$ cat src/rtl/ham_pkg.sv
// Shared definitions for the Hamming(7,4) transmit link: serializer states,
// codeword/frame geometry and the reference encoder.
package ham_pkg;

  localparam int CW_W       = 7;
  localparam int FRAME_BITS = 9;

  typedef enum logic [1:0] {
    IDLE  = 2'd0,
    START = 2'd1,
    DATA  = 2'd2,
    STOP  = 2'd3
  } tx_state_e;

  // Data occupies cw[3:0]; parities sit above it in the link's layout.
  function automatic logic [CW_W-1:0] ham74_encode(input logic [3:0] d);
    ham74_encode = {d[1] ^ d[2] ^ d[3],
                    d[0] ^ d[2] ^ d[3],
                    d[0] ^ d[1] ^ d[3],
                    d};
  endfunction

endpackage

$ cat src/rtl/ham_sync_fifo.sv
// Single-clock FIFO holding encoded codewords; a word pushed into an empty
// FIFO becomes visible on rdata from the following cycle.
module ham_sync_fifo #(
  parameter int WIDTH = 7,
  parameter int DEPTH = 4
) (
  input  logic                     clk,
  input  logic                     rst_n,
  input  logic                     push,
  input  logic [WIDTH-1:0]         wdata,
  input  logic                     pop,
  output logic [WIDTH-1:0]         rdata,
  output logic                     full,
  output logic                     empty,
  output logic [$clog2(DEPTH):0]   count
);

  localparam int AW = $clog2(DEPTH);
  localparam logic [AW:0] ONE  = (AW+1)'(1);
  localparam logic [AW:0] FULL = (AW+1)'(DEPTH);

  logic [WIDTH-1:0] mem_q [DEPTH];
  logic [AW-1:0]    wr_ptr_q, wr_ptr_d;
  logic [AW-1:0]    rd_ptr_q, rd_ptr_d;
  logic [AW:0]      count_q, count_d;
  logic             do_push, do_pop;

  assign full    = (count_q == FULL);
  assign empty   = (count_q == '0);
  assign count   = count_q;
  assign rdata   = mem_q[rd_ptr_q];
  assign do_push = push && !full;
  assign do_pop  = pop && !empty;

  // Pointers are AW bits wide, so wrapping modulo DEPTH is implicit.
  always_comb begin
    wr_ptr_d = wr_ptr_q;
    rd_ptr_d = rd_ptr_q;
    count_d  = count_q;
    if (do_push) wr_ptr_d = wr_ptr_q + 1'b1;
    if (do_pop)  rd_ptr_d = rd_ptr_q + 1'b1;
    case ({do_push, do_pop})
      2'b10:   count_d = count_q + ONE;
      2'b01:   count_d = count_q - ONE;
      default: count_d = count_q;
    endcase
  end

  always_ff @(posedge clk or negedge rst_n) begin
    if (!rst_n) begin
      wr_ptr_q <= '0;
      rd_ptr_q <= '0;
      count_q  <= '0;
    end else begin
      wr_ptr_q <= wr_ptr_d;
      rd_ptr_q <= rd_ptr_d;
      count_q  <= count_d;
    end
  end

  always_ff @(posedge clk) begin
    if (do_push) mem_q[wr_ptr_q] <= wdata;
  end

endmodule

$ cat src/rtl/hamming_tx_serializer.sv
// Hamming(7,4) transmit stage: encodes nibbles (with optional single-bit
// error injection), buffers codewords and shifts them out as 9-bit frames.
module hamming_tx_serializer
  import ham_pkg::*;
#(
  parameter int DIV   = 4,
  parameter int DEPTH = 4
) (
  input  logic                   clk,
  input  logic                   rst_n,
  input  logic                   in_valid,
  input  logic [3:0]             in_data,
  input  logic                   inj_en,
  input  logic [2:0]             inj_pos,
  output logic                   in_ready,
  output logic                   tx_line,
  output logic                   tx_busy,
  output logic [$clog2(DEPTH):0] fifo_count
);

  localparam logic [7:0] BIT_LAST = 8'(DIV - 1);
  localparam logic [2:0] IDX_LAST = 3'(FRAME_BITS - 3);

  logic [CW_W-1:0] cw_enc, flip_mask, cw_push, fifo_rdata;
  logic            fifo_full, fifo_empty, push, pop, bit_end;

  tx_state_e       state_q, state_d;
  logic [7:0]      cnt_q, cnt_d;
  logic [2:0]      idx_q, idx_d;
  logic [CW_W-1:0] sreg_q, sreg_d;
  logic            line_q, line_d;
  logic            busy_q, busy_d;
  logic            rdy_en_q;

  assign cw_enc    = ham74_encode(in_data);
  assign flip_mask = (inj_en && inj_pos != 3'd7) ? (7'(1) << inj_pos) : '0;
  assign cw_push   = cw_enc ^ flip_mask;

  // rdy_en_q keeps in_ready low while reset is held, even though the FIFO is empty.
  assign in_ready  = rdy_en_q && !fifo_full;
  assign push      = in_valid && in_ready;
  assign bit_end   = (cnt_q == BIT_LAST);
  assign pop       = !fifo_empty &&
                     ((state_q == IDLE) || (state_q == STOP && bit_end));

  ham_sync_fifo #(
    .WIDTH (CW_W),
    .DEPTH (DEPTH)
  ) u_fifo (
    .clk   (clk),
    .rst_n (rst_n),
    .push  (push),
    .wdata (cw_push),
    .pop   (pop),
    .rdata (fifo_rdata),
    .full  (fifo_full),
    .empty (fifo_empty),
    .count (fifo_count)
  );

  always_comb begin
    state_d = state_q;
    cnt_d   = cnt_q;
    idx_d   = idx_q;
    sreg_d  = sreg_q;
    line_d  = line_q;
    case (state_q)
      IDLE: begin
        cnt_d  = '0;
        idx_d  = '0;
        line_d = 1'b1;
        if (!fifo_empty) begin
          sreg_d  = fifo_rdata;
          state_d = START;
          line_d  = 1'b0;
        end
      end
      START: begin
        if (bit_end) begin
          cnt_d   = '0;
          state_d = DATA;
          line_d  = sreg_q[0];
        end else begin
          cnt_d = cnt_q + 8'd1;
        end
      end
      DATA: begin
        if (bit_end) begin
          cnt_d = '0;
          if (idx_q == IDX_LAST) begin
            idx_d   = '0;
            state_d = STOP;
            line_d  = 1'b1;
          end else begin
            idx_d  = idx_q + 3'd1;
            sreg_d = sreg_q >> 1;
            line_d = sreg_q[1];
          end
        end else begin
          cnt_d = cnt_q + 8'd1;
        end
      end
      STOP: begin
        if (bit_end) begin
          cnt_d = '0;
          // Chain straight into the next start bit when more work is queued.
          if (!fifo_empty) begin
            sreg_d  = fifo_rdata;
            state_d = START;
            line_d  = 1'b0;
          end else begin
            state_d = IDLE;
            line_d  = 1'b1;
          end
        end else begin
          cnt_d = cnt_q + 8'd1;
        end
      end
      default: begin
        state_d = IDLE;
        line_d  = 1'b1;
      end
    endcase
    // IDLE always pops a non-empty FIFO, so a stale entry implies state_d != IDLE.
    busy_d = (state_d != IDLE) || push || !fifo_empty;
  end

  always_ff @(posedge clk or negedge rst_n) begin
    if (!rst_n) begin
      state_q  <= IDLE;
      cnt_q    <= '0;
      idx_q    <= '0;
      sreg_q   <= '0;
      line_q   <= 1'b1;
      busy_q   <= 1'b0;
      rdy_en_q <= 1'b0;
    end else begin
      state_q  <= state_d;
      cnt_q    <= cnt_d;
      idx_q    <= idx_d;
      sreg_q   <= sreg_d;
      line_q   <= line_d;
      busy_q   <= busy_d;
      rdy_en_q <= 1'b1;
    end
  end

  assign tx_line = line_q;
  assign tx_busy = busy_q;

endmodule

$ cat config.mk
export PLATFORM = ihp-sg13g2
export DESIGN_NAME = hamming_tx_serializer
export DESIGN_NICKNAME = d
export VERILOG_FILES = /design/src/rtl/ham_pkg.sv /design/src/rtl/ham_sync_fifo.sv /design/src/rtl/hamming_tx_serializer.sv
export SDC_FILE = /design/constraint.sdc
export NUM_CORES = 1
export LEC_CHECK = 0
export ABC_AREA = 1
export CORE_ASPECT_RATIO = 0.6
export CORE_MARGIN = 35
export CORE_UTILIZATION = 30
export DETAILED_ROUTE_END_ITERATION = 16
export DONT_BUFFER_PORTS = 1
export GPL_TIMING_DRIVEN = 1
export HOLD_SLACK_MARGIN = 0.12
export PLACE_DENSITY = 0.43
export SYNTH_ARGS = -nofsm -noshare
export SYNTH_HDL_FRONTEND = slang
export SYNTH_SLANG_ARGS = --single-unit
$ cat constraint.sdc
create_clock -name clk -period 1.3 [get_ports clk]
set_input_delay 0.195 -clock clk [delete_from_list [all_inputs] [get_ports clk]]
set_output_delay 0.195 -clock clk [all_outputs]
set_load 0.02 [all_outputs]
==> results.yml, run 1 <==
status:
  status: "finished, violations left"
  violations: "fanout limit"
yosys:
  synth_area_leader_cell: "dfrbpq_1"
  ys_top_cells_by_count: "58 x dfrbpq_1, 42 x inv_1, 38 x nand2_1"
  synth.avg_cell_area_sq_um: 16.4
  yosys.cell_count.top_type: "dfrbpq_1"
  synth_top_flop_cell: "dfrbpq_1"
  syn_inst: 320
  yosys_warnings: 1
  yosysSeqAreaShare_pct: 54.2
  synth_area_sq_um: 5250
  yosys-top-cells-area: "dfrbpq_1 54%, o21ai_1 5.7%, nand2_1 5.3%"
  synth.distinct_cells: 26
  ys_seq_elements: 58
  synth_top_area_share_pct: 54.2
critical_path:
  crit_path_end: "u_fifo.mem_q[3][6]$_DFFE_PP_"
  rr_startpoint: "u_fifo.count[0]$_DFFE_PN0P_"
  reg2reg_to: "u_fifo.mem_q[3][6]$_DFFE_PP_"
  critPathArrivalTime_ns: 1.32
  reg2reg_slack_ns: 0.15
  start_kind: "register"
  crit_type: "reg2reg"
  r2r_cells: 7
  required_ns: 1.47
  worstPathMaxFanout: 7
  endpoint_kind: "register"
  crit_start: "u_fifo.count[0]$_DFFE_PN0P_"
global_routing:
  grt_pass1_wl_um: 14900
  grtUsageTotal_pct: 3.28
  grt_pass1_vias: 2425
  antenna_found_initial: 0
  grt_overflow: 0
  grt_start_max_net_pins: 31
sta:
  final.period_utilization_pct: 88.7
  setup_tns_ns: 0
  drv_fanout: 1
  hold_viol_final: 0
  fmax_ghz: 0.867
  skew_ns: 0.0138
  rsz0062_at_grt: "false"
  min_period_ns: 1.15
  slew_violations: 0
  slew_headroom_pct: 87.7
  max_slew.worst_pin.slew_ns: 0.308
  setup_viol: 0
pwr:
  p_per_area_nw_per_um2: 1280
  vdd_drop_max_mv: 12.1
  p_seq_share_pct: 46.3
  combPwrFrac_pct: 22.5
  sw_frac_of_total_pct: 24.8
  p_switching_mw: 2.02
  p_int_mw: 6.15
  p_clk_share_pct: 31.2
  p_leak_nw: 684
clock_tree:
  clk_latency_ns: 0.30
  post_cts_resized: 0
  htreeDepth: 4
  cts_max_path_buffers: 2
  postCtsSetupBuffers: 0
  cts_tree: "built"
  numCtsBuffers: 17
  postCtsHoldBufs: 1
  root_buffer: "buf_8"
  path_clk_slew_ns: 0.03
  cts_sinks: 58
cells_and_area:
  fin_cells: 390
  syn2layout_area_growth_pct: 22.1
  drive_above_1_share_pct: 10.5
  nets: 397
  num_antenna_cells: 0
placement:
  numPortBuffers: 0
  dp_cells: 361
  place_congestion: 0.471
  dp_hpwl_um: 6980
die:
  initial_utilization_pct: 31.3
  dieArea_sq_um: 41500
  core-area_sq_um: 16700
  die_h_um: 172
  fp.dieW_um: 241
  tap_cells: 0
  num_io_pins: 17
  rows: 26
flow_run:
  drv_cap: 0
route:
  route.detailed.drc: 0
  drtIter0Drc: 43
  wl_per_cell_um: 24.0
  via_per_inst: 5.43
  firstDrtPassIters: 3
  routed_wl_um: 9350
  vias: 2118
  drtAntennaViolNets: 0
min_path:
  worstHoldPathType: "in2reg"
## kinds of logic (layout without fill, tap and decap cells)
family,count (synthesis),in the layout,share of synthesized area (%)
compound gates,64,64,11.4
xor+xnor,18,18,4.98
buf+inv,51,93,6.19
flops,58,58,54.2
mux,14,14,4.84
other cells,1,29,0.138
simple gates,114,114,18.3
## worst min path at each step
stage	endpoint	startpoint	slack (ns)	cells after the start
after detailed placement	cnt_q[0]$_DFF_PN0_	cnt_q[0]$_DFF_PN0_	0.27	1
after floorplan	cnt_q[0]$_DFF_PN0_	cnt_q[0]$_DFF_PN0_	0.26	1
after global routing	u_fifo.mem_q[0][2]$_DFFE_PP_	in_data[2]	0.16	3
after CTS	u_fifo.mem_q[0][2]$_DFFE_PP_	in_data[2]	0.17	3
final	u_fifo.mem_q[0][2]$_DFFE_PP_	in_data[2]	0.17	3
after global placement	cnt_q[0]$_DFF_PN0_	cnt_q[0]$_DFF_PN0_	0.27	1
## flip-flops by register name, indices dropped and copies added (netlist names)
| name | flops |
|---|---|
| u_fifo.count | 3 |
| tx_line | 1 |
| u_fifo.mem_q | 28 |
| u_fifo.wr_ptr_q | 2 |
| rdy_en_q | 1 |
| cnt_q | 8 |
| idx_q | 3 |
| state_q | 2 |
| tx_busy | 1 |
| sreg_q | 7 |
| u_fifo.rd_ptr_q | 2 |
## worst max-delay path, stage by stage, from the launching register on
cell	delay (ns)
dfrbpq_1	0.19
nor2_2	0.05
nand2_2	0.03
nand3_1	0.18
buf_2	0.17
nor3_2	0.07
buf_2	0.17
mux2_1	0.19
## cell usage in the layout, fill, tap and decap left out, types with 12 or more instances in the layout
master	count
a21oi_1	26
buf_1	16
buf_16	16
dfrbpq_1	58
inv_1	48
mux2_1	14
nand2_1	38
nand3_1	12
nor2_1	27
nor3_1	12
o21ai_1	33
tiehi	29
xnor2_1	16
## layout make-up
| class | instances | area [sq um] |
|---|---|---|
| fillers | 1053 | 10300 |
| flip-flops and latches | 58 | 2840 |
| multi-input cells | 210 | 2070 |
| clock buffers | 17 | 749 |
| repair buffers | 26 | 258 |
| inverters | 44 | 243 |
| tie cells | 29 | 210 |
| clock inverters | 6 | 32.7 |
## layer usage
metal	part of all wire (%)	GRT usage [%]	wire, um	up-vias
Metal5	0	0	0	-
Metal2	45	6.50	4180	928
Metal4	0	0	0	0
Metal1	-	-	-	1190
Metal3	55	6.58	5170	0
## metrics by stage
step	util [%]	hold slack (ns)	setup WS (ns)	power, mW	instance area, sq um
4_1_cts	38.0	0.168	0.0268	8.26	6370
3_3_place_gp	33.3	0.270	0.157	5.65	5570
2_1_floorplan	-	0.258	0.182	5.12	5450
3_5_place_dp	33.3	0.275	0.148	5.66	5570
6_report	38.3	0.172	0.146	8.17	6410
5_1_grt	38.3	0.159	0.0275	8.64	6410
## power groups by stage
stage / clock network (mW) / logic [mW] / registers, mW
after floorplan: 0 / 1.35 / 3.77
after global placement: 0 / 1.84 / 3.81
after detailed placement: 0 / 1.85 / 3.81
after CTS: 2.59 / 1.87 / 3.79
after global routing: 2.70 / 2.10 / 3.84
final: 2.55 / 1.84 / 3.78
No activity file was read; power rests on OpenSTA's default activity.
==> run 2: changes to the inputs <==
- CTS_BUF_LIST: default -> sg13g2_buf_8
==> results.yml, run 2 (synthesis gave the netlist of run 1 again) <==
pwr:
  p_int_mw: 5.26
  p_per_area_nw_per_um2: 1180
  sw_frac_of_total_pct: 26.3
  p_seq_share_pct: 53.1
  combPwrFrac_pct: 25.9
  p_switching_mw: 1.87
  vdd_drop_max_mv: 18.8
  p_leak_nw: 695
  p_clk_share_pct: 21.1
clock_tree:
  post_cts_resized: 0
  numCtsBuffers: 17
  root_buffer: "buf_8"
  cts_tree: "built"
  cts_max_path_buffers: 2
  clk_latency_ns: 0.23
  htreeDepth: 4
  path_clk_slew_ns: 0.03
  cts_sinks: 58
critical_path:
  cp_top_family: "simple AND/OR/NAND/NOR gates"
  endpoint_kind: "register"
  cp_slowest_cell: "nor3_2"
  path_cells: "nor2_2 > nand2_2 > nand3_1 > nor3_2 > buf_8 > nand2_1 > o21ai_1"
  reg2reg_to: "u_fifo.mem_q[0][5]$_DFFE_PP_"
  cpPeakStageDelay_ns: 0.31
  rr_startpoint: "u_fifo.count[0]$_DFFE_PN0P_"
  cp_num_buf_inv: 1
  reg2reg_slack_ns: 0.15
  worstPathMaxFanout: 8
  crit_type: "reg2reg"
  crit_start: "u_fifo.count[0]$_DFFE_PN0P_"
  required_ns: 1.40
  start_kind: "register"
  cp_num_cells: 7
  r2r_cells: 7
  crit_path_end: "u_fifo.mem_q[0][5]$_DFFE_PP_"
  critPathArrivalTime_ns: 1.25
cells_and_area:
  nets: 397
  final_cell_mix: "58 x dfrbpq_1, 48 x inv_1, 38 x nand2_1"
  reg.largest.list: "u_fifo.mem_q: 28 flops, cnt_q: 8 flops, sreg_q: 7 flops"
  largest_reg_flops: 28
  multiInputGateArea_sq_um: 2070
  num_antenna_cells: 0
  top_register: "u_fifo.mem_q"
  syn2layout_area_growth_pct: 15.5
  layout_commonest_cell: "dfrbpq_1"
  final-seq-area_sq_um: 2840
  fill_cells: 1077
  drive_above_1_share_pct: 10.5
sta:
  min_period_ns: 1.15
  fmax_ghz: 0.872
  setup_tns_ns: 0
  drv_fanout: 1
  setup_viol: 0
  slew_violations: 0
  skew_ns: 0.00387
  hold_viol_final: 0
  final.period_utilization_pct: 88.2
  slew_headroom_pct: 87.2
  setup_ws_ns: 0.153
  rsz0062_at_grt: "false"
  max_slew.worst_pin.slew_ns: 0.320
status:
  violations: "fanout limit"
  status: "finished, violations left"
route:
  top_layer: "Metal4"
  routed_wl_um: 9420
  wl_metal3_um: 5250
  vias: 2153
  drtIter0Drc: 59
  via_per_inst: 5.52
  wl_metal4_um: 28
  wl_per_cell_um: 24.2
  route.detailed.drc: 0
  drtAntennaViolNets: 0
  routedLengthmetal2_um: 4150
  firstDrtPassIters: 4
placement:
  dp_hpwl_um: 6980
  dp_worst_setup_slack_ns: 0.148
  numPortBuffers: 0
  place_congestion: 0.471
die:
  core-area_sq_um: 16700
  dieArea_sq_um: 41500
  die_h_um: 172
  initial_utilization_pct: 31.3
  rows: 26
  fp.dieW_um: 241
  tap_cells: 0
  num_io_pins: 17
min_path:
  worstHoldPathType: "in2reg"
global_routing:
  grtUsageTotal_pct: 3.28
  grt_pass1_wl_um: 14900
  grt_pass1_vias: 2435
  antenna_found_initial: 0
  grt_overflow: 0
  grt_start_max_net_pins: 31
flow_run:
  drv_cap: 0
[run 2: cell types whose count changed in the layout (fill, tap and decap cells not counted)]
cell | before | now
buf_16 | 16 | 0
buf_8 | 4 | 20
[run 2: cell type report]
class                           count  share of cell area, %
Tie cell                           29                   3.47
Sequential cell                    58                   46.9
Clock inverter                      6                  0.539
Multi-Input combinational cell    210                   34.2
Clock buffer                       17                   6.62
Inverter                           44                   4.01
Timing Repair Buffer               26                   4.25
[run 2: worst min path at each step]
stage	start	endpoint	slack, ns	cells after the start
final	in_data[2]	u_fifo.mem_q[0][2]$_DFFE_PP_	0.25	3
after global routing	in_data[1]	u_fifo.mem_q[2][1]$_DFFE_PP_	0.26	3
after CTS	in_data[2]	u_fifo.mem_q[0][2]$_DFFE_PP_	0.24	3
after detailed placement	cnt_q[0]$_DFF_PN0_	cnt_q[0]$_DFF_PN0_	0.27	1
after global placement	cnt_q[0]$_DFF_PN0_	cnt_q[0]$_DFF_PN0_	0.27	1
after floorplan	cnt_q[0]$_DFF_PN0_	cnt_q[0]$_DFF_PN0_	0.26	1
[run 2: power by group through the flow]
stage          clock network, mW  logic (mW)  registers, mW
2_1_floorplan                  0        1.35           3.77
3_3_place_gp                   0        1.84           3.81
3_5_place_dp                   0        1.85           3.81
4_1_cts                     1.54        1.87           3.79
5_1_grt                     1.63        2.10           3.84
6_report                    1.50        1.84           3.78
[run 2: per-layer routing]
layer	up-vias	track usage, %
Metal1	1188	-
Metal2	956	6.17
Metal4	0	0
Metal3	9	6.81
Metal5	-	0
[run 2: metrics by stage]
step	cells	util, %	hold slack [ns]	instance area, sq um	power (mW)
after floorplan	348	-	0.258	5450	5.12
after global placement	361	33.3	0.270	5570	5.65
after detailed placement	361	33.3	0.275	5570	5.66
after CTS	385	36.0	0.237	6020	7.20
after global routing	390	36.2	0.256	6060	7.57
final	390	36.2	0.247	6060	7.13
[run 2: what timing repair did]
item,4_1_cts,5_1_grt
hold buffers,1,0
hold endpoints to repair,30,0
setup buffers,0,0
[run 2: worst min-delay path, stage by stage]
cell and delay, ns:
xnor2_1 0.13, nand2_1 0.07, o21ai_1 0.04
==> run 3: changes to the inputs <==
- ABC_AREA: 1 -> default
- SETUP_SLACK_MARGIN: default -> 0.5
==> results.yml, run 3 <==
status:
  status: "finished, violations left"
  violations: "fanout limit"
yosys:
  synth_comb_area_leader: "simple AND/OR/NAND/NOR gates"
  muxShareOfSynthArea_pct: 10.5
  synth_top_area_share_pct: 53.5
  synth_area_leader_cell: "dfrbpq_1"
  yosys.cell_count.top_type: "dfrbpq_1"
  ys_seq_elements: 58
  syn_inst: 279
  ys_top_cells_by_count: "58 x dfrbpq_1, 35 x nand2_1, 30 x o21ai_1"
  yosys_warnings: 1
  synth.distinct_cells: 32
  synth_area_sq_um: 5310
  synth-simple-area-share_pct: 15.7
  synth.avg_cell_area_sq_um: 19.0
  synth_compound_area_share_pct: 8.98
  synth_top_flop_cell: "dfrbpq_1"
  yosysSeqAreaShare_pct: 53.5
  yosys-top-cells-area: "dfrbpq_1 53%, mux2_1 5.5%, xnor2_1 5.2%"
  synth-xor-area-share_pct: 7.38
global_routing:
  grt_pass1_wl_um: 15200
  grtUsageTotal_pct: 3.23
  grt_start_max_net_pins: 31
  grt_overflow: 0
  grt_pass1_vias: 2393
  antenna_found_initial: 0
critical_path:
  endpoint_kind: "register"
  start_kind: "register"
  critPathArrivalTime_ns: 1.30
  required_ns: 1.41
  crit_type: "reg2reg"
  worstPathMaxFanout: 4
die:
  fp.dieW_um: 242
  tap_cells: 0
  dieArea_sq_um: 41800
  initial_utilization_pct: 31.5
  rows: 26
  die_h_um: 173
  core-area_sq_um: 16800
  num_io_pins: 17
min_path:
  worstHoldPathType: "in2reg"
cells_and_area:
  fin_area_sq_um: 6850
  final_cell_mix: "47 x dfrbpq_1, 32 x buf_8, 30 x o21ai_1"
  fin_cells: 376
  syn2layout_area_growth_pct: 29.0
  layout_commonest_cell: "dfrbpq_1"
  reg.largest.list: "u_fifo.mem_q: 28 flops, cnt_q: 8 flops, sreg_q: 7 flops"
  top_register: "u_fifo.mem_q"
  largest_reg_flops: 28
  num_antenna_cells: 0
  nets: 375
  drive_above_1_share_pct: 28.7
  final_util_pct: 40.7
sta:
  hold_viol_final: 0
  slew_headroom_pct: 74.4
  max_slew.worst_pin.slew_ns: 0.641
  setup_tns_ns: 0
  final.period_utilization_pct: 91.6
  slew_violations: 0
  fmax_ghz: 0.840
  skew_ns: 0.00518
  setup_viol: 0
  min_period_ns: 1.19
  drv_fanout: 2
  rsz0062_at_grt: "true"
  timing.hold.ws_ns: 0.173
clock_tree:
  root_buffer: "buf_8"
  cts_max_path_buffers: 2
  cts_sinks: 58
  cts_tree: "built"
  path_clk_slew_ns: 0.03
  numCtsBuffers: 17
  htreeDepth: 4
  clk_latency_ns: 0.23
placement:
  numPortBuffers: 0
  place_congestion: 0.467
  dp_cells: 312
  placed_area_sq_um: 5630
  dp_hpwl_um: 6560
route:
  firstDrtPassIters: 4
  route.detailed.drc: 0
  routed_wl_um: 9640
  drtIter0Drc: 91
  wl_per_cell_um: 25.6
  drtAntennaViolNets: 0
  via_per_inst: 5.74
  vias: 2158
flow_run:
  drv_cap: 0
pwr:
  p_switching_mw: 1.90
  p_clk_share_pct: 20.1
  p_per_area_nw_per_um2: 1120
  vdd_drop_max_mv: 8.81
  p_seq_share_pct: 50.9
  combPwrFrac_pct: 29.0
  sw_frac_of_total_pct: 24.8
  p_leak_nw: 667
  p_int_mw: 5.78
run 3: worst paths after layout:
check,start,end,slack [ns],cells after the start
setup / recovery,cnt_q[3]$_DFF_PN0_,u_fifo.count[1]$_DFFE_PN0P_,0.11,5
hold / removal,in_valid,u_fifo.count[0]$_DFFE_PN0P_,0.17,3
setup reg to reg,cnt_q[3]$_DFF_PN0_,u_fifo.count[1]$_DFFE_PN0P_,0.11,5
hold reg to reg,u_fifo.mem_q[3][4]$_DFFE_PP_,u_fifo.mem_q[3][4]$_DFFE_PP_,0.28,2
max in group asynchronous,rst_n,sreg_q[0]$_DFFE_PN0P_,0.24,1
min in group asynchronous,rst_n,u_fifo.count[2]$_DFFE_PN0P_,0.71,1
run 3: power by group through the flow:
stage	clock, mW	combinational, mW	sequential (mW)
after floorplan	0	1.45	3.77
after global placement	0	1.71	3.90
after detailed placement	0	1.72	3.89
after CTS	1.59	2.04	3.90
after global routing	1.66	2.43	3.98
final	1.55	2.22	3.91
run 3: layout make-up:
cell class	count	area, sq um
Clock buffer	17	401
Inverter	7	38.1
Timing Repair Buffer	53	811
Tie cell	29	210
Multi-Input combinational cell	198	2450
Clock inverter	14	76.2
Fill cell	1044	9990
Sequential cell	58	2860
run 3: timing repair:
| item | 4_1_cts | 5_1_grt |
|---|---|---|
| setup buffers | 24 | 7 |
| setup endpoints to repair | 61 | 60 |
| resized for setup | 55 | 29 |
| pin swaps | 22 | 17 |
| hold endpoints to repair | 30 | 22 |
run 3: worst max-delay path, stage by stage, from the launching register on:
cell	delay [ns]
dfrbpq_2	0.19
nor4_2	0.17
and4_2	0.26
a21o_2	0.16
mux2_1	0.18
xor2_1	0.10
run 3: stage by stage:
stage / setup WS (ns) / power (mW)
final: 0.109 / 7.68
after floorplan: 0.157 / 5.21
after global placement: 0.126 / 5.61
after CTS: 0.152 / 7.53
after global routing: 0.0721 / 8.08
after detailed placement: 0.0773 / 5.61
run 3: routing by layer:
layer	routed length (um)	track usage [%]	part of all wire, %
Metal5	0	0	0
Metal4	49	0	0.51
Metal3	5090	6.31	53
Metal2	4500	6.58	47
run 3: cells by family (layout without fill, tap and decap cells):
logic type             Yosys count  after routing
other                            1             29
multiplexers                    23             23
buffers and inverters           22             91
XOR/XNOR                        27             27
AND/OR/NAND/NOR                 98             98
flip-flops                      58             58
AO/OA/AOI/OAI                   50             50
